[src/rtl/alu_core_if.sv]
// rtl/alu_core_if.sv - operand, launch and result signals of alu_core
interface alu_core_if #(
  parameter int WIDTH = 8
);
  logic [WIDTH-1:0] data_in;
  logic             load;
  logic             opsel;
  logic [3:0]       opcode;
  logic             cin;
  logic             start;
  logic [WIDTH-1:0] data_out;
  logic [WIDTH-1:0] data_hi;
  logic             cout;
  logic             zero;
  logic             illegal;
  logic             busy;
  logic             done;

  modport master (
    output data_in, load, opsel, opcode, cin, start,
    input  data_out, data_hi, cout, zero, illegal, busy, done
  );

  modport slave (
    input  data_in, load, opsel, opcode, cin, start,
    output data_out, data_hi, cout, zero, illegal, busy, done
  );
endinterface

[src/rtl/alu_core.sv]
// rtl/alu_core.sv - multi-cycle ALU with operand registers and shift-add multiply
module alu_core #(
  parameter int WIDTH = 8
) (
  input  logic       clk,
  input  logic       rst,
  alu_core_if.slave  bus
);
  localparam int CW = (WIDTH > 2) ? $clog2(WIDTH) : 1;
  localparam logic [3:0] OP_MUL = 4'd8;

  typedef enum logic [1:0] {IDLE, MUL, DONE} state_t;

  state_t             state;
  logic [WIDTH-1:0]   a, b, mcand;
  logic [2*WIDTH-1:0] acc;
  logic [CW-1:0]      cnt;
  logic [WIDTH-1:0]   data_out, data_hi;
  logic               cout, zero, illegal, busy, done;

  logic [WIDTH:0]     ext;
  logic               ill;
  logic [WIDTH:0]     mul_sum;
  logic [2*WIDTH-1:0] mul_next;

  // Single-cycle result: ext[WIDTH] is the carry/shift-out bit.
  always_comb begin
    ext = '0;
    ill = 1'b0;
    case (bus.opcode)
      4'd0: ext = {1'b0, a} + {1'b0, b} + {{WIDTH{1'b0}}, bus.cin};
      4'd1: ext = {1'b0, a} + {1'b0, ~b} + (WIDTH+1)'(1);
      4'd2: ext = {1'b0, a & b};
      4'd3: ext = {1'b0, a | b};
      4'd4: ext = {1'b0, a ^ b};
      4'd5: ext = {1'b0, ~a};
      4'd6: ext = {a, bus.cin};
      4'd7: ext = {a[0], bus.cin, a[WIDTH-1:1]};
      4'd8: ext = '0;
      default: ill = 1'b1;
    endcase
  end

  // One shift-add step; the adder carry shifts into the accumulator msb.
  always_comb begin
    mul_sum  = {1'b0, acc[2*WIDTH-1:WIDTH]} + (acc[0] ? {1'b0, mcand} : '0);
    mul_next = {mul_sum, acc[WIDTH-1:1]};
  end

  always_ff @(posedge clk or posedge rst) begin
    if (rst) begin
      state    <= IDLE;
      a        <= '0;
      b        <= '0;
      mcand    <= '0;
      acc      <= '0;
      cnt      <= '0;
      data_out <= '0;
      data_hi  <= '0;
      cout     <= 1'b0;
      zero     <= 1'b0;
      illegal  <= 1'b0;
      busy     <= 1'b0;
      done     <= 1'b0;
    end else begin
      case (state)
        IDLE: begin
          if (bus.load) begin
            if (bus.opsel) b <= bus.data_in;
            else           a <= bus.data_in;
          end
          if (bus.start) begin
            busy <= 1'b1;
            if (bus.opcode == OP_MUL) begin
              // Multiplicand is captured so a same-cycle load of B cannot alter it.
              acc   <= {{WIDTH{1'b0}}, a};
              mcand <= b;
              cnt   <= CW'(WIDTH - 1);
              state <= MUL;
            end else begin
              data_out <= ext[WIDTH-1:0];
              data_hi  <= '0;
              cout     <= ext[WIDTH];
              zero     <= (ext[WIDTH-1:0] == '0);
              illegal  <= ill;
              done     <= 1'b1;
              state    <= DONE;
            end
          end
        end
        MUL: begin
          acc <= mul_next;
          if (cnt == '0) begin
            data_out <= mul_next[WIDTH-1:0];
            data_hi  <= mul_next[2*WIDTH-1:WIDTH];
            cout     <= 1'b0;
            zero     <= (mul_next == '0);
            illegal  <= 1'b0;
            done     <= 1'b1;
            state    <= DONE;
          end else begin
            cnt <= cnt - 1'b1;
          end
        end
        DONE: begin
          done  <= 1'b0;
          busy  <= 1'b0;
          state <= IDLE;
        end
        default: state <= IDLE;
      endcase
    end
  end

  assign bus.data_out = data_out;
  assign bus.data_hi  = data_hi;
  assign bus.cout     = cout;
  assign bus.zero     = zero;
  assign bus.illegal  = illegal;
  assign bus.busy     = busy;
  assign bus.done     = done;
endmodule

[src/flat_wrapper.sv]
// flat-port wrapper written by rule: the top's interface ports become plain ports
module alu_core_flat 
#(
  parameter int WIDTH = 8
)
  (clk, rst, bus_data_in, bus_load, bus_opsel, bus_opcode, bus_cin, bus_start, bus_data_out, bus_data_hi, bus_cout, bus_zero, bus_illegal, bus_busy, bus_done);
  alu_core_if #(.WIDTH(WIDTH)) bus_i ();
  input  logic clk;
  input  logic rst;
  input wire logic [$bits(bus_i.data_in)-1:0] bus_data_in;
  input wire logic [$bits(bus_i.load)-1:0] bus_load;
  input wire logic [$bits(bus_i.opsel)-1:0] bus_opsel;
  input wire logic [$bits(bus_i.opcode)-1:0] bus_opcode;
  input wire logic [$bits(bus_i.cin)-1:0] bus_cin;
  input wire logic [$bits(bus_i.start)-1:0] bus_start;
  output wire logic [$bits(bus_i.data_out)-1:0] bus_data_out;
  output wire logic [$bits(bus_i.data_hi)-1:0] bus_data_hi;
  output wire logic [$bits(bus_i.cout)-1:0] bus_cout;
  output wire logic [$bits(bus_i.zero)-1:0] bus_zero;
  output wire logic [$bits(bus_i.illegal)-1:0] bus_illegal;
  output wire logic [$bits(bus_i.busy)-1:0] bus_busy;
  output wire logic [$bits(bus_i.done)-1:0] bus_done;
  assign bus_i.data_in = bus_data_in;
  assign bus_i.load = bus_load;
  assign bus_i.opsel = bus_opsel;
  assign bus_i.opcode = bus_opcode;
  assign bus_i.cin = bus_cin;
  assign bus_i.start = bus_start;
  assign bus_data_out = bus_i.data_out;
  assign bus_data_hi = bus_i.data_hi;
  assign bus_cout = bus_i.cout;
  assign bus_zero = bus_i.zero;
  assign bus_illegal = bus_i.illegal;
  assign bus_busy = bus_i.busy;
  assign bus_done = bus_i.done;
  alu_core #(.WIDTH(WIDTH)) u_core (.clk(clk), .rst(rst), .bus(bus_i));
endmodule
[config.mk]
export PLATFORM = asap7
export DESIGN_NAME = alu_core_flat
export DESIGN_NICKNAME = d
export VERILOG_FILES = /design/src/rtl/alu_core_if.sv /design/src/rtl/alu_core.sv /design/src/flat_wrapper.sv
export SDC_FILE = /design/constraint.sdc
export NUM_CORES = 1
export LEC_CHECK = 0
export BUFFER_PORTS_ARGS = -buffer_cell BUFx2_ASAP7_75t_R
export CORE_ASPECT_RATIO = 1.1
export CORE_UTILIZATION = 60
export CORNER = TC
export DETAILED_ROUTE_END_ITERATION = 10
export PLACE_DENSITY_LB_ADDON = 0.05
export SLEW_MARGIN = 5
export SYNTH_ARGS = -nofsm -noshare
export SYNTH_HDL_FRONTEND = slang
export SYNTH_SLANG_ARGS = --single-unit
[constraint.sdc]
# times in ps, capacitances in fF
create_clock -name clk -period 580 [get_ports clk]
set_input_delay 174 -clock clk [delete_from_list [all_inputs] [get_ports clk]]
set_output_delay 174 -clock clk [all_outputs]
set_load 1 [all_outputs]
[asap7_excerpts/config.mk]
# Excerpt of asap7/config.mk
# A value set with ?= is a default, which the design's own settings replace.
export DONT_USE_CELLS          = *x1p*_ASAP7* *xp*_ASAP7*
export DONT_USE_CELLS          += SDF* ICG*
export PLACE_DENSITY ?= 0.60
export MIN_ROUTING_LAYER       ?= M2
export MIN_CLK_ROUTING_LAYER   ?= M4
export MAX_ROUTING_LAYER       ?= M7
[asap7_excerpts/tech.lef]
# Excerpt of asap7/lef/asap7_tech_1x_201209.lef
LAYER M1
  TYPE ROUTING ;
  DIRECTION VERTICAL ;
  PITCH 0.036 ;
  WIDTH 0.018 ;
END M1
LAYER M2
  TYPE ROUTING ;
  DIRECTION HORIZONTAL ;
  WIDTH 0.018 ;
  PITCH 0.045 0.036 ;
END M2
LAYER M3
  TYPE ROUTING ;
  DIRECTION VERTICAL ;
  PITCH 0.036 ;
  WIDTH 0.018 ;
END M3
LAYER M4
  TYPE ROUTING ;
  DIRECTION HORIZONTAL ;
  PITCH 0.048 ;
  WIDTH 0.024 ;
END M4
LAYER M5
  TYPE ROUTING ;
  DIRECTION VERTICAL ;
  PITCH 0.048 ;
  WIDTH 0.024 ;
END M5
LAYER M6
  TYPE ROUTING ;
  DIRECTION HORIZONTAL ;
  PITCH 0.064 ;
  WIDTH 0.032 ;
END M6
LAYER M7
  TYPE ROUTING ;
  DIRECTION VERTICAL ;
  PITCH 0.064 ;
  WIDTH 0.032 ;
  TYPE ROUTING ;
  DIRECTION VERTICAL ;
END M7
# Excerpt of asap7/lef/asap7sc7p5t_28_R_1x_220121a.lef
SITE asap7sc7p5t
  CLASS CORE ;
  SIZE 0.054 BY 0.270 ;
END asap7sc7p5t
[asap7_excerpts/setRC.tcl]
# Excerpt of asap7/setRC.tcl
# kohm/um and fF/um, for estimates until the routed wires are extracted.
set_layer_rc -layer M2 -resistance 4.62311E-02 -capacitance 1.84542E-01
set_layer_rc -layer M3 -resistance 3.63251E-02 -capacitance 1.53955E-01
set_layer_rc -layer M4 -resistance 2.03083E-02 -capacitance 1.89434E-01
set_layer_rc -layer M5 -resistance 1.93005E-02 -capacitance 1.71593E-01
set_layer_rc -layer M6 -resistance 1.18619E-02 -capacitance 1.76146E-01
set_layer_rc -layer M7 -resistance 1.25311E-02 -capacitance 1.47030E-01
set_wire_rc -signal -resistance 3.23151E-02 -capacitance 1.73323E-01
set_wire_rc -clock -resistance 5.13971E-02 -capacitance 1.44549E-01
[asap7_excerpts/cells.lib]
/* An excerpt, not the whole library; the values are those that the flow read. Cells: for some kinds
   of gate, the type with the most total area after synthesis (run 1). Some cells of the worst setup
   path after synthesis (run 1) are included. Some of that path's arcs have their delay table, with
   only the index points near the path's slews and loads. Where several tables fit an arc's edges,
   the slowest sets its delay; tables that set no delay on this path are left out. All files have
   the units and conditions of the first. Everything else is left out. */
/* asap7/lib/NLDM/asap7sc7p5t_AO_RVT_TT_nldm_211120.lib.gz */
library (asap7sc7p5t_AO_RVT_TT_nldm_211120) {
  delay_model : table_lookup;
  capacitive_load_unit (1,ff);
  leakage_power_unit : "1pW";
  time_unit : "1ps";
  voltage_unit : "1V";
  input_threshold_pct_fall : 50;
  input_threshold_pct_rise : 50;
  nom_temperature : 25;
  nom_voltage : 0.7;
  output_threshold_pct_fall : 50;
  output_threshold_pct_rise : 50;
  slew_lower_threshold_pct_fall : 10;
  slew_lower_threshold_pct_rise : 10;
  slew_upper_threshold_pct_fall : 90;
  slew_upper_threshold_pct_rise : 90;
  operating_conditions (PVT_0P7V_25C) {
    process : 1;
    temperature : 25;
    voltage : 0.7;
  }
  cell (AO21x1_ASAP7_75t_R) {
    area : 0.08748;
    leakage_power () {
      value : 121.333;
    }
    pin (Y) {
      direction : output;
      function : "(A1 * A2) + (B)";
      max_capacitance : 46.08;
    }
    pin (A1) {
      direction : input;
      capacitance : 0.556025;
    }
    pin (A2) {
      direction : input;
      capacitance : 0.57002;
    }
    pin (B) {
      direction : input;
      capacitance : 0.570737;
    }
  }
}
/* asap7/lib/NLDM/asap7sc7p5t_INVBUF_RVT_TT_nldm_220122.lib.gz */
library (asap7sc7p5t_INVBUF_RVT_TT_nldm_211120) {
  lu_table_template (delay_template_7x7_x1) {
    variable_1 : input_net_transition;
    variable_2 : total_output_net_capacitance;
  }
  cell (INVx1_ASAP7_75t_R) {
    area : 0.04374;
    pin (Y) {
      direction : output;
      function : "!A";
      max_capacitance : 46.08;
      timing () {
        related_pin : "A";
        timing_sense : negative_unate;
        timing_type : combinational;
        cell_fall (delay_template_7x7_x1) {
          index_1 ("20, 40, 80");
          index_2 ("1.44, 2.88");
          values ( \
            "13.3743, 18.4017", \
            "17.8226, 24.5832", \
            "23.7179, 33.1966" \
          );
        }
      }
    }
    pin (A) {
      direction : input;
      capacitance : 0.619928;
    }
  }
}
/* asap7/lib/NLDM/asap7sc7p5t_OA_RVT_TT_nldm_211120.lib.gz */
library (asap7sc7p5t_OA_RVT_TT_nldm_211120) {
  cell (OA21x2_ASAP7_75t_R) {
    area : 0.10206;
    leakage_power () {
      value : 177.822;
    }
    pin (Y) {
      direction : output;
      function : "(A1 * B) + (A2 * B)";
      max_capacitance : 92.16;
    }
    pin (A1) {
      direction : input;
      capacitance : 0.554684;
    }
    pin (A2) {
      direction : input;
      capacitance : 0.584891;
    }
    pin (B) {
      direction : input;
      capacitance : 0.572654;
    }
  }
}
/* asap7/lib/NLDM/asap7sc7p5t_SEQ_RVT_TT_nldm_220123.lib */
library (asap7sc7p5t_SEQ_RVT_TT_nldm_220123) {
  cell (DFFASRHQNx1_ASAP7_75t_R) {
    area : 0.37908;
    leakage_power () {
      value : 288.555;
    }
    pin (QN) {
      direction : output;
      function : "IQN";
      max_capacitance : 46.08;
    }
    pin (CLK) {
      direction : input;
      capacitance : 0.462899;
    }
    pin (D) {
      direction : input;
      capacitance : 0.561679;
    }
    pin (RESETN) {
      direction : input;
      capacitance : 0.73979;
    }
    pin (SETN) {
      direction : input;
      capacitance : 1.07945;
    }
    ff (IQN,IQNN) {
      clear : "!SETN";
      clocked_on : "CLK";
      next_state : "!D";
      preset : "!RESETN";
    }
  }
}
/* asap7/lib/NLDM/asap7sc7p5t_SIMPLE_RVT_TT_nldm_211120.lib.gz */
library (asap7sc7p5t_SIMPLE_RVT_TT_nldm_211120) {
  lu_table_template (delay_template_7x7_x1) {
    variable_1 : input_net_transition;
    variable_2 : total_output_net_capacitance;
  }
  cell (AND2x2_ASAP7_75t_R) {
    area : 0.08748;
    pin (Y) {
      direction : output;
      function : "(A * B)";
      max_capacitance : 92.16;
      timing () {
        related_pin : "B";
        timing_sense : positive_unate;
        timing_type : combinational;
        cell_fall (delay_template_7x7_x1) {
          index_1 ("5, 10, 20");
          index_2 ("1.44, 2.88, 5.76");
          values ( \
            "19.0076, 22.1021, 27.4", \
            "20.6979, 23.8095, 29.1045", \
            "24.3725, 27.4639, 32.7735" \
          );
        }
      }
    }
    pin (A) {
      direction : input;
      capacitance : 0.483326;
    }
    pin (B) {
      direction : input;
      capacitance : 0.526322;
    }
  }
  cell (FAx1_ASAP7_75t_R) {
    area : 0.20412;
    pin (CON) {
      direction : output;
      function : "(!A * !B) + (!A * !CI) + (!B * !CI)";
      max_capacitance : 46.08;
      timing () {
        related_pin : "A";
        timing_sense : negative_unate;
        timing_type : combinational;
        when : "(B * !CI)";
        cell_rise (delay_template_7x7_x1) {
          index_1 ("5, 10, 20, 40, 80");
          index_2 ("0.72, 1.44, 2.88");
          values ( \
            "19.4293, 25.1288, 36.4655", \
            "21.0477, 26.8016, 38.1244", \
            "23.9436, 29.6903, 41.0582", \
            "29.1153, 35.0914, 46.5197", \
            "36.5732, 43.8283, 56.6794" \
          );
        }
      }
      timing () {
        related_pin : "A";
        timing_sense : negative_unate;
        timing_type : combinational;
        when : "(!B * CI)";
        cell_rise (delay_template_7x7_x1) {
          index_1 ("5, 10, 20, 40");
          index_2 ("0.72, 1.44, 2.88");
          values ( \
            "19.3026, 24.9984, 36.2474", \
            "20.6807, 26.3995, 37.6497", \
            "23.2975, 29.0767, 40.353", \
            "28.3111, 34.3189, 45.557" \
          );
        }
      }
    }
    pin (SN) {
      direction : output;
      function : "(A * B * !CI) + (A * !B * CI) + (!A * B * CI) + (!A * !B * !CI)";
      max_capacitance : 46.08;
    }
    pin (A) {
      direction : input;
      capacitance : 1.82696;
    }
    pin (B) {
      direction : input;
      capacitance : 1.99671;
    }
    pin (CI) {
      direction : input;
      capacitance : 1.49446;
    }
  }
  cell (NAND3x1_ASAP7_75t_R) {
    area : 0.16038;
    pin (Y) {
      direction : output;
      function : "(!A) + (!B) + (!C)";
      max_capacitance : 46.08;
      timing () {
        related_pin : "A";
        timing_sense : negative_unate;
        timing_type : combinational;
        cell_rise (delay_template_7x7_x1) {
          index_1 ("5, 10, 20");
          index_2 ("0.72, 1.44");
          values ( \
            "9.71966, 12.912", \
            "11.3583, 14.5689", \
            "14.7133, 18.0417" \
          );
        }
      }
    }
    pin (A) {
      direction : input;
      capacitance : 1.29358;
    }
    pin (B) {
      direction : input;
      capacitance : 1.26033;
    }
    pin (C) {
      direction : input;
      capacitance : 1.208;
    }
  }
  cell (OR5x1_ASAP7_75t_R) {
    area : 0.11664;
    pin (Y) {
      direction : output;
      function : "(A) + (B) + (C) + (D) + (E)";
      max_capacitance : 46.08;
      timing () {
        related_pin : "A";
        timing_sense : positive_unate;
        timing_type : combinational;
        cell_fall (delay_template_7x7_x1) {
          index_1 ("5, 10, 20");
          index_2 ("0.72, 1.44");
          values ( \
            "36.8071, 41.353", \
            "37.5952, 42.1319", \
            "39.6662, 44.2094" \
          );
        }
      }
    }
    pin (A) {
      direction : input;
      capacitance : 0.516661;
    }
    pin (B) {
      direction : input;
      capacitance : 0.469667;
    }
    pin (C) {
      direction : input;
      capacitance : 0.468006;
    }
    pin (D) {
      direction : input;
      capacitance : 0.468636;
    }
    pin (E) {
      direction : input;
      capacitance : 0.505944;
    }
  }
  cell (XNOR2x1_ASAP7_75t_R) {
    area : 0.17496;
    pin (Y) {
      direction : output;
      function : "(A * B) + (!A * !B)";
      max_capacitance : 46.08;
      timing () {
        related_pin : "B";
        timing_sense : positive_unate;
        timing_type : combinational;
        when : "A";
        cell_rise (delay_template_7x7_x1) {
          index_1 ("40, 80");
          index_2 ("0.72, 1.44, 2.88");
          values ( \
            "26.5616, 28.6793, 32.3506", \
            "32.2689, 34.4642, 38.1911" \
          );
        }
      }
    }
    pin (A) {
      direction : input;
      capacitance : 1.51956;
    }
    pin (B) {
      direction : input;
      capacitance : 1.51635;
    }
  }
}
### Yosys cells after proc, flatten, opt, wreduce, memory -nomap -nowiden

Cells that the tools add are included.

| word-level totals | value |
|---|---|
| register bits | 66 |
| latch bits | 0 |
| bits in writable memories | 0 |
| ROM bits | 0 |
| input port bits | 18 |
| memories kept | 0 |

| cells by class | value |
|---|---|
| $add $sub $neg | 6 |
| multipliers | 0 |
| divide/modulo/power cells | 0 |
| magnitude comparators | 0 |
| eq/ne operators | 15 |
| shifts and indexed selects | 0 |
| mux-type cells | 39 |
| bitwise operators | 6 |
| reduce and logical (&&, ||, !) cells | 18 |

Operator list:

| cell | number |
|---|---|
| $pmux 9 s8 | 1 |
| $mux 8 | 7 |
| $mux 16 | 2 |
| $pmux 16 s2 | 1 |
| $pmux 8 s2 | 2 |
| $add 8x8->9 | 2 |
| $eq 4x3->1 const B | 4 |
| $logic_not 16->1 | 1 |
| $not 8->8 | 2 |
| $mux 1 | 13 |
| $reduce_and 3->1 | 4 |
| $reduce_and 4->1 | 3 |
| $add 8x9->9 | 1 |
| $add 9x1->9 | 1 |
| $add 9x1->9 const B | 1 |
| $mux 3 | 3 |
| $reduce_or 9->1 | 1 |
| $and 8x8->8 | 1 |
| $eq 4x2->1 const B | 2 |
| $logic_not 8->1 | 1 |
| $or 8x8->8 | 1 |
| $pmux 1 s2 | 4 |
| $xor 8x8->8 | 1 |
| $mux 2 | 3 |
| 17 further kinds | 22 |

### Longest topological paths before layout

Gate-level depths: netlist (run 1).

| depth | value |
|---|---|
| depth after elaboration | 8 |
| gate-level depth with buffers | 13 |

### Least setup slack after synthesis (run 1)

No wires, ideal clock.

| timing | value |
|---|---|
| kind | input -> register |
| from | input port bus_cin |
| to | register u_core.zero (netlist: u_core.bus.zero) |
| setup time | 27.6 ps |
| data arrival time | 520.6 ps |
| setup slack | 31.8 ps |
| stages on the path | 11 |
| buffers on the path | 0 |
| path through | FAx1 > INVx1 > FAx1 > XNOR2x1 > XNOR2x2 > AND2x2 > OR5x1 > OR4x1 > OR5x1 > OR4x1 > NAND3x1 |

| between the ends | value |
|---|---|
| longest elaborated chain between the ends | 6 |

RTL lines:

| item | line | source |
|---|---|---|
| start: declaration | flat_wrapper.sv:14 | `input wire logic [$bits(bus_i.cin)-1:0] bus_cin;` |
| $add 9x1->9 | alu_core.sv:31 | `4'd0: ext = {1'b0, a} + {1'b0, b} + {{WIDTH{1'b0}}, bus.cin};` |
| $pmux 9 s8 * | alu_core.sv:30 | `case (bus.opcode)` |
| $logic_not 8->1 * | alu_core.sv:84 | `zero <= (ext[WIDTH-1:0] == '0);` |
| $mux 1 * | alu_core.sv:74 | `if (bus.opcode == OP_MUL) begin` |
| $mux 1 * | alu_core.sv:72 | `if (bus.start) begin` |
| $pmux 1 s2 * | alu_core.sv:66 | `case (state)` |
| end signal: assignment | alu_core.sv:84 |  |
| end signal: assignment | alu_core.sv:97 | `zero <= (mul_next == '0);` |
| end: declaration | alu_core.sv:19 | `logic cout, zero, illegal, busy, done;` |

Every way passes the cells marked *; elsewhere a longest branch is shown, timed or not. The select of a mux whose other input is x is not followed.
A chain may end at the register's enable or synchronous reset.

### Worst setup path in the final report (run 1)

Same ends and word-level chain as after synthesis.

### Use of the excerpt's cells after synthesis (run 1)

Instances and area:

| cell type | number | area of all instances (sq um) |
|---|---|---|
| DFFASRHQNx1 | 66 | 25.019 |
| AO21x1 | 56 | 4.899 |
| OA21x2 | 41 | 4.184 |
| INVx1 | 65 | 2.843 |
| AND2x2 | 16 | 1.400 |
| FAx1 | 4 | 0.816 |
| OR5x1 | 5 | 0.583 |
| NAND3x1 | 3 | 0.481 |
| XNOR2x1 | 2 | 0.350 |
| other types (35) | 282 | 32.134 |
| all cells | 540 | 72.710 |

### Slew, load and delay along the worst setup path after synthesis (run 1)

No wires, ideal clock.

| launch | value |
|---|---|
| kind | input -> register |
| input arrival | 174.0 ps |

Arcs:

| cell type | timing arc | transitions | input transition (ps) | load capacitance (fF) | arc delay (ps) |
|---|---|---|---|---|---|
| FAx1 | A->CON | fall->rise | 0.0 | 1.58 | 24.7 |
| INVx1 | A->Y | rise->fall | 51.2 | 1.83 | 21.5 |
| FAx1 | A->CON | fall->rise | 23.9 | 2.46 | 38.8 |
| XNOR2x1 | B->Y | rise->rise | 63.5 | 0.94 | 30.6 |
| XNOR2x2 | B->Y | rise->fall | 22.6 | 0.53 | 36.4 |
| AND2x2 | B->Y | fall->fall | 9.0 | 0.52 | 18.4 |
| OR5x1 | A->Y | fall->fall | 7.1 | 1.10 | 39.5 |
| OR4x1 | B->Y | fall->fall | 19.1 | 0.51 | 36.1 |
| OR5x1 | E->Y | fall->fall | 12.6 | 0.55 | 45.9 |
| OR4x1 | C->Y | fall->fall | 14.9 | 1.29 | 41.3 |
| NAND3x1 | A->Y | fall->rise | 18.1 | 0.56 | 13.4 |

| end of the path | value |
|---|---|
| data arrival time | 520.6 ps |
| data required time | 552.4 ps |
| setup slack | 31.8 ps |

==> results of run 1 <==
state kept, by name (all words and copies together) (netlist names):
register,count
u_core.mcand,8
u_core.bus.zero,1
u_core.bus.cout,1
u_core.bus.busy,1
u_core.bus.done,1
u_core.b,8
u_core.a,8
u_core.bus.data_out,8
u_core.acc,16
u_core.bus.data_hi,8
u_core.bus.illegal,1
u_core.cnt,3
u_core.state,2
worst max-delay path, stage by stage:
cell     delay (ps)
BUFx2            21
FAx1             28
INVx1            21
FAx1             37
XNOR2x1          31
XNOR2x2          38
AND2x2           19
OR5x1            42
OR4x1            38
OR5x1            47
OR4x1            43
NAND3x1          15
per-stage QoR:
stage | instances | total power [mW] | setup TNS [ps]
global route | 716 | 0.8110 | 0
floorplan | 605 | 0.6305 | 0
detailed placement | 701 | 0.6828 | -3.062
global placement | 701 | 0.6767 | 0
CTS | 716 | 0.7814 | 0
finish | 716 | 0.7833 | 0
cell type report:
type / count / area, µm² / share of cell area (%)
clock buffer: 14 / 1.720 / 2.138
clock inverter: 1 / 0.07290 / 0.09061
inverter: 67 / 2.989 / 3.715
multi-input combinational: 372 / 41.84 / 52.01
sequential: 66 / 25.02 / 31.10
tap: 84 / 2.449 / 3.045
tie: 66 / 2.887 / 3.588
timing repair buffer: 46 / 3.470 / 4.313
cell families (layout without fill, tap and decap cells):
logic type                 after synthesis  in the layout
AOI/OAI and AO/OA                      176            176
and+or+nand+nor                        155            155
buffers and inverters                  101            128
DFF                                     66             66
xor gates and xnor gates                25             25
adders and majority gates               16             16
other                                    1             66
Yosys cell counts (all sizes together) (3+ instances only):
| master | n |
|---|---|
| AO222 | 3 |
| OA211 | 10 |
| XNOR2 | 16 |
| MAJ | 12 |
| OAI22 | 6 |
| OR5 | 5 |
| NAND2 | 32 |
| BUF | 34 |
| DFFASRHQN | 66 |
| NOR2 | 19 |
| AOI21 | 6 |
| OA21 | 41 |
| AOI22 | 3 |
| OR3 | 20 |
| AO21 | 56 |
| OA222 | 9 |
| AND3 | 25 |
| INV | 67 |
| AO22 | 9 |
| OR2 | 13 |
| NAND3 | 3 |
| AND4 | 4 |
| AND2 | 16 |
| AO31 | 6 |
| XOR2 | 9 |
| OAI21 | 5 |
| AO221 | 14 |
| OR4 | 17 |
| FA | 4 |
| OA22 | 4 |
placed cells by master, fill, tap and decap left out, types with 4 or more instances in the layout:
cell type	n
FAx1	4
XOR2x2	9
AO22x1	9
OAI21x1	5
AOI21x1	6
XNOR2x2	14
NOR2x1	18
AND3x1	24
OA211x2	10
AO221x1	14
DFFASRHQNx1	66
INVx1	64
OAI22x1	6
MAJx2	12
BUFx3	8
NAND2x1	32
AO21x1	56
OR4x1	17
OA222x2	9
OR3x1	20
OR2x2	13
AND2x2	16
OA21x2	41
OA22x2	4
AO31x2	6
OR5x1	5
BUFx4	9
TIEHIx1	66
BUFx2	39
routing by layer:
| metal | global-route usage, % | wire length [µm] | vias up |
|---|---|---|---|
| M7 | 0 | 0 | - |
| M6 | 0 | 0 | 0 |
| M5 | 2.290 | 26 | 0 |
| M4 | 2.709 | 151 | 31 |
| M3 | 23.20 | 769 | 349 |
| M2 | 24.92 | 524 | 3058 |
| M1 | - | - | 2020 |
power by group:
group	total [mW]	switching, mW	internal [mW]
Sequential	0.254	0.0691	0.185
Clock	0.100	0.0459	0.0545
Combinational	0.429	0.197	0.232
Total	0.783	0.312	0.472
worst paths after layout:
path                                                   from                          end  slack (ps)
max in group asynchronous                               rst   u_core.acc[14]$_DFFE_PP0P_         314
min in group asynchronous                               rst      u_core.a[0]$_DFFE_PP0P_         159
worst max register to register      u_core.b[0]$_DFFE_PP0P_  u_core.bus.zero$_DFFE_PP0P_          80
worst min-delay path            u_core.bus.cout$_DFFE_PP0P_  u_core.bus.cout$_DFFE_PP0P_          59
worst min register to register  u_core.bus.cout$_DFFE_PP0P_  u_core.bus.cout$_DFFE_PP0P_          59
worst max-delay path                                bus_cin  u_core.bus.zero$_DFFE_PP0P_          68
==> metrics.txt, run 1 <==
DR WL/cell=2.054 µm; CTS tree=done; post-layout util=68.07%; P_leak=55.62 nW; syn_area_per_cell=0.1346 µm²; largest family of logic cells by synthesized area=compound AO/OA/AOI/OAI gates; WL final=1.471 mm; post-synthesis compound-gate area fraction=28.92%; Worst setup EP type=flop; Hold Path Class=flop to flop; Detail Route Antenna Nets=0; drt drc=0; Hold Worst Slack=58.50 ps; Yosys Warn Count=1; crit start category=input pin; DRT Pass-1 Iters=4; share of cells above drive strength 1=32.75%; Max Cap Viol=0; chip height=13.55 µm; crit-path max FO=3; first-pass GRT wire length=2.360 mm; largest net degree at the start of global routing=58; Via density=7.623; gp weighted congestion=0.5693; FILL cells=665; area of the core=118.2 µm²; Num Clock Sinks=66; worst setup margin=67.82 ps; CTS Buf Count=9; critical path data arrival time=555 ps; Max-slew headroom=19.59%; cell depth of the worst min-delay path=1; Die W=12.50 µm; Crit Path Class=input pin to flop; vias in the first global route=4895; f_max=1952 MHz; synth top area cells=DFFASRHQNx1 34%, AO21x1 6.7%, OA21x2 5.8%; post-synthesis adder-cell area fraction=3.289%; final setup vio count=0; Seq cells post-synth=66; 1st-iter DRT viols=178; Reg2Reg Depth=12; I/O Buffers=38; post-route minimum period=512.2 ps; post-route cell area=80.45 µm²; Slew @ Worst Pin=257.3 ps; CTS root buf=BUFx4; postcts setup bufs=0; die area=169.3 µm²; Layout Skew=4.600 ps; GRT Total Usage=10.93%; Layout Nets=650; RSZ-0062 raised after global routing=false; post-synth top area share=34.41%; Distinct cells, synth=44; Post-Syn Instances=540; pre-CTS worst setup slack=-3.062 ps; Final period util=88.31%; H-tree depth=3; Pwr Density=9736 mW/mm²; n_diodes=0; CTS resizes=0; clock latency on the worst-skew pair=63 ps; Hold Buf Count CTS=0; post-synthesis simple-gate area fraction=19.79%; I/O pin total=39; grt ovf=0; cell area after placement=78.66 µm²; Required @ worst endpoint=622 ps; cell type with the largest total area after synthesis=DFFASRHQNx1; synthesized cell area=72.71 µm²; post-synthesis sequential area ratio=34.41%; Final Hold Vio Count=0; total number of vias=5458; XOR/XNOR Fraction of Synth Area=5.554%; outcome=finished clean; Cell Rows=42; DP Wirelength=1.140 mm; ys async rst share=100.0%; CTS max path bufs=2; synthesis-to-finish area growth=10.65%; final slew viol count=0; Most used DFF post-synth=DFFASRHQNx1; Clk pin slew, worst setup/hold paths=22 ps; Initial Utilization=61.52%; peak supply drop=0.004137 V
Power figures use the tool's default switching activity.
==> inputs of run 2 (changes only) <==
--- a/config.mk
+++ b/config.mk
@@ -9,6 +9,7 @@
 export CORE_ASPECT_RATIO = 1.1
 export CORE_UTILIZATION = 60
 export CORNER = TC
+export CTS_BUF_LIST = BUFx8_ASAP7_75t_R BUFx16f_ASAP7_75t_R
 export DETAILED_ROUTE_END_ITERATION = 10
 export PLACE_DENSITY_LB_ADDON = 0.05
 export SLEW_MARGIN = 5
==> metrics.txt, run 2 (same netlist as run 1, synthesis figures left out) <==
outcome=finished clean (unchanged); Reg2Reg Depth=12 (unchanged); final slew viol count=0 (unchanged); cell area after placement=78.66 µm² (unchanged); Layout Nets=650 (unchanged); pre-CTS worst setup slack=-3.062 ps (unchanged); synthesis-to-finish area growth=11.31% (was 10.65%); n_diodes=0 (unchanged); Initial Utilization=61.52% (unchanged); Detail Route Antenna Nets=0 (unchanged); CTS resizes=0 (unchanged); Max Cap Viol=0 (unchanged); Reg with most FFs=u_core.acc (unchanged); Clk pin slew, worst setup/hold paths=15 ps (was 22 ps); FILL cells=657 (was 665); Hold Worst Slack=58.71 ps (was 58.50 ps); H-tree depth=3 (unchanged); Placed Instances=701 (unchanged); die area=169.3 µm² (unchanged); DRT Pass-1 Iters=7 (was 4); min-delay src=u_core.bus.cout$_DFFE_PP0P_ (unchanged); post-route cell area=80.93 µm² (was 80.45 µm²); R2R Path End=u_core.bus.zero$_DFFE_PP0P_ (unchanged); Required @ worst endpoint=612 ps (was 622 ps); WL final=1.470 mm (was 1.471 mm); drt drc=0 (unchanged); Hold Path Class=flop to flop (unchanged); wire length on M4=145 µm (was 151 µm); Pwr Density=9920 mW/mm² (was 9736 mW/mm²); grt ovf=0 (unchanged); share of cells above drive strength 1=32.59% (was 32.75%); most frequent cells in the layout=66 x DFFASRHQNx1, 66 x TIEHIx1, 65 x INVx1, 56 x AO21x1, 41 x OA21x2 (was 66 x DFFASRHQNx1, 66 x TIEHIx1, 64 x INVx1, 56 x AO21x1, 41 x OA21x2); vias in the first global route=4897 (was 4895); total number of vias=5407 (was 5458); peak supply drop=0.004192 V (was 0.004137 V); CP bufs+invs=2 (unchanged); postcts setup bufs=0 (unchanged); critical path's slowest cell=OR5x1 (unchanged); sequence of cells on the critical path=BUFx2 -> FAx1 -> INVx1 -> FAx1 -> XNOR2x1 -> XNOR2x2 -> AND2x2 -> OR5x1 -> OR4x1 -> OR5x1 -> OR4x1 -> NAND3x1 (unchanged); area of the core=118.2 µm² (unchanged); worst setup margin=56.36 ps (was 67.82 ps); CTS Buf Count=9 (unchanged); clock latency on the worst-skew pair=54 ps (was 63 ps); P_leak=56.40 nW (was 55.62 nW); I/O Buffers=38 (unchanged); M3 WL post-DR=773 µm (was 769 µm); Worst setup EP type=flop (unchanged); DP Wirelength=1.140 mm (unchanged); CTS max path bufs=2 (unchanged); crit-path max FO=3 (unchanged); hold worst-path end=u_core.bus.cout$_DFFE_PP0P_ (unchanged); critical path data arrival time=556 ps (was 555 ps); DR WL/cell=2.053 µm (was 2.054 µm); max reg flops=16 (unchanged); Via density=7.552 (was 7.623); Die W=12.50 µm (unchanged); RSZ-0062 raised after global routing=false (unchanged); final setup vio count=0 (unchanged); CTS root buf=BUFx8 (was BUFx4); f_max=1910 MHz (was 1952 MHz); Cell Rows=42 (unchanged); R2R Path Start=u_core.b[0]$_DFFE_PP0P_ (unchanged); CP peak stage delay=47 ps (about the same); Post-Layout Cell Count=716 (unchanged); WL M2=525 µm (was 524 µm); Crit Path Class=input pin to flop (unchanged); post-route minimum period=523.6 ps (was 512.2 ps); Final Hold Vio Count=0 (unchanged); largest net degree at the start of global routing=58 (unchanged); 1st-iter DRT viols=157 (was 178); Num Clock Sinks=66 (unchanged); chip height=13.55 µm (unchanged); cell depth of the worst min-delay path=1 (unchanged); area occupied by registers=25.02 µm² (unchanged); Hold Buf Count CTS=0 (unchanged); post-layout util=68.48% (was 68.07%); area of the multi-input gates=41.84 µm² (unchanged); first-pass GRT wire length=2.368 mm (was 2.360 mm); Max-slew headroom=19.29% (was 19.59%); CTS tree=done (unchanged); crit start category=input pin (unchanged); GRT Total Usage=10.96% (was 10.93%); Final period util=90.28% (was 88.31%); I/O pin total=39 (unchanged); Slew @ Worst Pin=258.3 ps (was 257.3 ps); Layout Skew=3.255 ps (was 4.600 ps); flop-to-flop setup slack=80 ps (about the same); Top Family by Delay on Critical Path=simple AND/OR/NAND/NOR gates (unchanged); gp weighted congestion=0.5693 (unchanged)
## run 2: worst max path at each step
stage	start	endpoint	slack, ps	cells after the start
after global placement	bus_cin	u_core.bus.zero$_DFFE_PP0P_	2	12
after floorplan	bus_cin	u_core.bus.zero$_DFFE_PP0P_	32	11
after CTS	bus_cin	u_core.bus.zero$_DFFE_PP0P_	57	12
final	bus_cin	u_core.bus.zero$_DFFE_PP0P_	56	12
after global routing	bus_cin	u_core.bus.zero$_DFFE_PP0P_	49	12
after detailed placement	bus_cin	u_core.bus.zero$_DFFE_PP0P_	-3	12
## run 2: cell type report
type / count / area share, %
clock buffers: 12 / 2.594
clock inverters: 3 / 0.2162
inverters: 67 / 3.693
multi-input cells: 372 / 51.70
flip-flops and latches: 66 / 30.91
well taps: 84 / 3.026
tie cells: 66 / 3.567
repair buffers: 46 / 4.288
## run 2: per-stage QoR
step	TNS (ps)	total power, mW
3_3_place_gp	0	0.6767
6_report	0	0.8029
3_5_place_dp	-3.062	0.6828
4_1_cts	0	0.8013
5_1_grt	0	0.8308
2_1_floorplan	0	0.6305
## run 2: power by group
group / switching (mW) / internal (mW)
sequential: 0.0690 / 0.186
combinational: 0.197 / 0.232
clock: 0.0481 / 0.0710
## run 2: metal layers
metal,part of all wire (%),track usage [%],vias to the layer above
M7,0,0,-
M6,0.068,0,0
M5,1.7,2.142,2
M4,9.9,2.975,35
M3,53,23.23,309
M2,36,24.94,3041
M1,-,-,2020
==> inputs of run 3 (changes only) <==
--- a/config.mk
+++ b/config.mk
@@ -7,7 +7,7 @@
 export LEC_CHECK = 0
 export BUFFER_PORTS_ARGS = -buffer_cell BUFx2_ASAP7_75t_R
 export CORE_ASPECT_RATIO = 1.1
-export CORE_UTILIZATION = 60
+export CORE_UTILIZATION = 45
 export CORNER = TC
 export CTS_BUF_LIST = BUFx8_ASAP7_75t_R BUFx16f_ASAP7_75t_R
 export DETAILED_ROUTE_END_ITERATION = 10
==> metrics.txt, run 3 (same netlist as run 1, synthesis figures left out) <==
outcome=finished clean (unchanged); CP bufs+invs=2 (unchanged); WP depth=12 (unchanged); I/O Buffers=38 (unchanged); DR WL/cell=2.236 µm (was 2.053 µm); area of the core=159.3 µm² (was 118.2 µm²); DP Wirelength=1.244 mm (was 1.140 mm); Pwr Density=9787 mW/mm² (was 9920 mW/mm²); Max Cap Viol=0 (unchanged); first-pass GRT wire length=2.553 mm (was 2.368 mm); peak supply drop=0.001941 V (was 0.004192 V); CTS Buf Count=9 (unchanged); critical path's slowest cell=OR5x1 (unchanged); CTS root buf=BUFx8 (unchanged); CTS tree=done (unchanged); Required @ worst endpoint=613 ps (was 612 ps); Detail Route Antenna Nets=0 (unchanged); FILL cells=874 (was 657); Layout Skew=3.997 ps (was 3.255 ps); Hold Buf Count CTS=0 (unchanged); DRT Pass-1 Iters=4 (was 7); RSZ-0062 raised after global routing=false (unchanged); Top Family by Delay on Critical Path=simple AND/OR/NAND/NOR gates (unchanged); gp weighted congestion=0.5683 (was 0.5693); n_diodes=0 (unchanged); cell area after placement=79.33 µm² (was 78.66 µm²); Placed Instances=718 (was 701); Final TNS setup=0 ps (unchanged); area of the multi-input gates=41.84 µm² (unchanged); most frequent cells in the layout=67 x INVx1, 66 x DFFASRHQNx1, 66 x TIEHIx1, 56 x AO21x1, 41 x OA21x2 (was 66 x DFFASRHQNx1, 66 x TIEHIx1, 65 x INVx1, 56 x AO21x1, 41 x OA21x2); clock latency on the worst-skew pair=54 ps (about the same); I/O pin total=39 (unchanged); crit-path max FO=2 (was 3); critical path data arrival time=557 ps (was 556 ps); Crit Path Class=input pin to flop (unchanged); synthesis-to-finish area growth=11.73% (was 11.31%); postcts setup bufs=0 (unchanged); post-route minimum period=523.9 ps (was 523.6 ps); Die W=14.12 µm (was 12.50 µm); Worst setup endpoint=u_core.bus.zero$_DFFE_PP0P_ (unchanged); Final Hold Vio Count=0 (unchanged); CP peak stage delay=47 ps (about the same); 1st-iter DRT viols=138 (was 157); GRT Total Usage=9.407% (was 10.96%); area occupied by registers=25.02 µm² (unchanged); crit path from=bus_cin (unchanged); Initial Utilization=45.64% (was 61.52%); f_max=1909 MHz (was 1910 MHz); die area=216.5 µm² (was 169.3 µm²); sequence of cells on the critical path=BUFx2 -> FAx1 -> INVx1 -> FAx1 -> XNOR2x1 -> XNOR2x2 -> AND2x2 -> OR5x1 -> OR4x1 -> OR5x1 -> OR4x1 -> NAND3x1 (unchanged); Post-Layout Cell Count=733 (was 716); grt ovf=0 (unchanged); Slew @ Worst Pin=216.4 ps (was 258.3 ps); Hold Worst Slack=57.86 ps (was 58.71 ps); Final period util=90.33% (was 90.28%); H-tree depth=3 (unchanged); R2R Path End=u_core.bus.zero$_DFFE_PP0P_ (unchanged); Num Clock Sinks=66 (unchanged); Reg with most FFs=u_core.acc (unchanged); share of cells above drive strength 1=32.60% (was 32.59%); worst setup margin=56.06 ps (was 56.36 ps); total number of vias=5469 (was 5407); CTS max path bufs=2 (unchanged); largest net degree at the start of global routing=49 (was 58); vias in the first global route=4866 (was 4897); P_leak=56.13 nW (was 56.40 nW); final setup vio count=0 (unchanged); CTS resizes=0 (unchanged); flop-to-flop setup slack=73 ps (was 80 ps); Clk pin slew, worst setup/hold paths=16 ps (was 15 ps); Worst setup EP type=flop (unchanged); chip height=15.33 µm (was 13.55 µm); post-route cell area=81.24 µm² (was 80.93 µm²); drt drc=0 (unchanged); R2R Path Start=u_core.b[0]$_DFFE_PP0P_ (unchanged); Hold Path Class=flop to flop (unchanged); Cell Rows=49 (was 42); max reg flops=16 (unchanged); WL final=1.639 mm (was 1.470 mm); Max-slew headroom=32.39% (was 19.29%); Reg2Reg Depth=12 (unchanged); Via density=7.461 (was 7.552); final slew viol count=0 (unchanged); pre-CTS worst setup slack=-3.915 ps (was -3.062 ps); Layout Nets=653 (was 650); commonest non-fill, non-tap cell in the layout=INVx1; crit start category=input pin (unchanged)
-- run 3: power by group --
group | leakage (nW) | internal (mW) | total (mW) | switching, mW
logic | 42.3 | 0.234 | 0.437 | 0.203
clock network | 2.43 | 0.0552 | 0.106 | 0.0508
registers | 11.4 | 0.186 | 0.252 | 0.0667
total | 56.1 | 0.475 | 0.795 | 0.320
-- run 3: how the worst min path moves through the flow --
stage / end / cells past startpoint / slack [ps] / start
after floorplan: u_core.bus.cout$_DFFE_PP0P_ / 1 / 55 / u_core.bus.cout$_DFFE_PP0P_
after global placement: u_core.bus.cout$_DFFE_PP0P_ / 1 / 59 / u_core.bus.cout$_DFFE_PP0P_
after detailed placement: u_core.bus.cout$_DFFE_PP0P_ / 1 / 58 / u_core.bus.cout$_DFFE_PP0P_
after CTS: u_core.bus.cout$_DFFE_PP0P_ / 1 / 58 / u_core.bus.cout$_DFFE_PP0P_
after global routing: u_core.bus.cout$_DFFE_PP0P_ / 1 / 59 / u_core.bus.cout$_DFFE_PP0P_
final: u_core.bus.cout$_DFFE_PP0P_ / 1 / 58 / u_core.bus.cout$_DFFE_PP0P_
-- run 3: layout make-up --
type                    instances  share of cell area, %
flip-flops and latches         66                  30.80
well taps                      98                  3.518
clock buffers                   9                  1.938
tie cells                      66                  3.553
clock inverters                 6                 0.4128
repair buffers                 49                  4.594
inverters                      67                  3.679
multi-input cells             372                  51.51
-- run 3: per-stage QoR --
stage / util [%] / power, mW
after floorplan: - / 0.6305
after global placement: 49.79 / 0.6871
after detailed placement: 49.79 / 0.6906
after CTS: 50.99 / 0.7956
after global routing: 50.99 / 0.8244
final: 50.99 / 0.7951
-- run 3: metal layers --
metal / up-vias / track usage (%) / routed length [µm]
M7: - / 0 / 0
M6: 0 / 0 / 0
M5: 0 / 2.138 / 32
M4: 38 / 1.937 / 123
M3: 336 / 19.35 / 823
M2: 3068 / 22.30 / 660
M1: 2027 / - / -
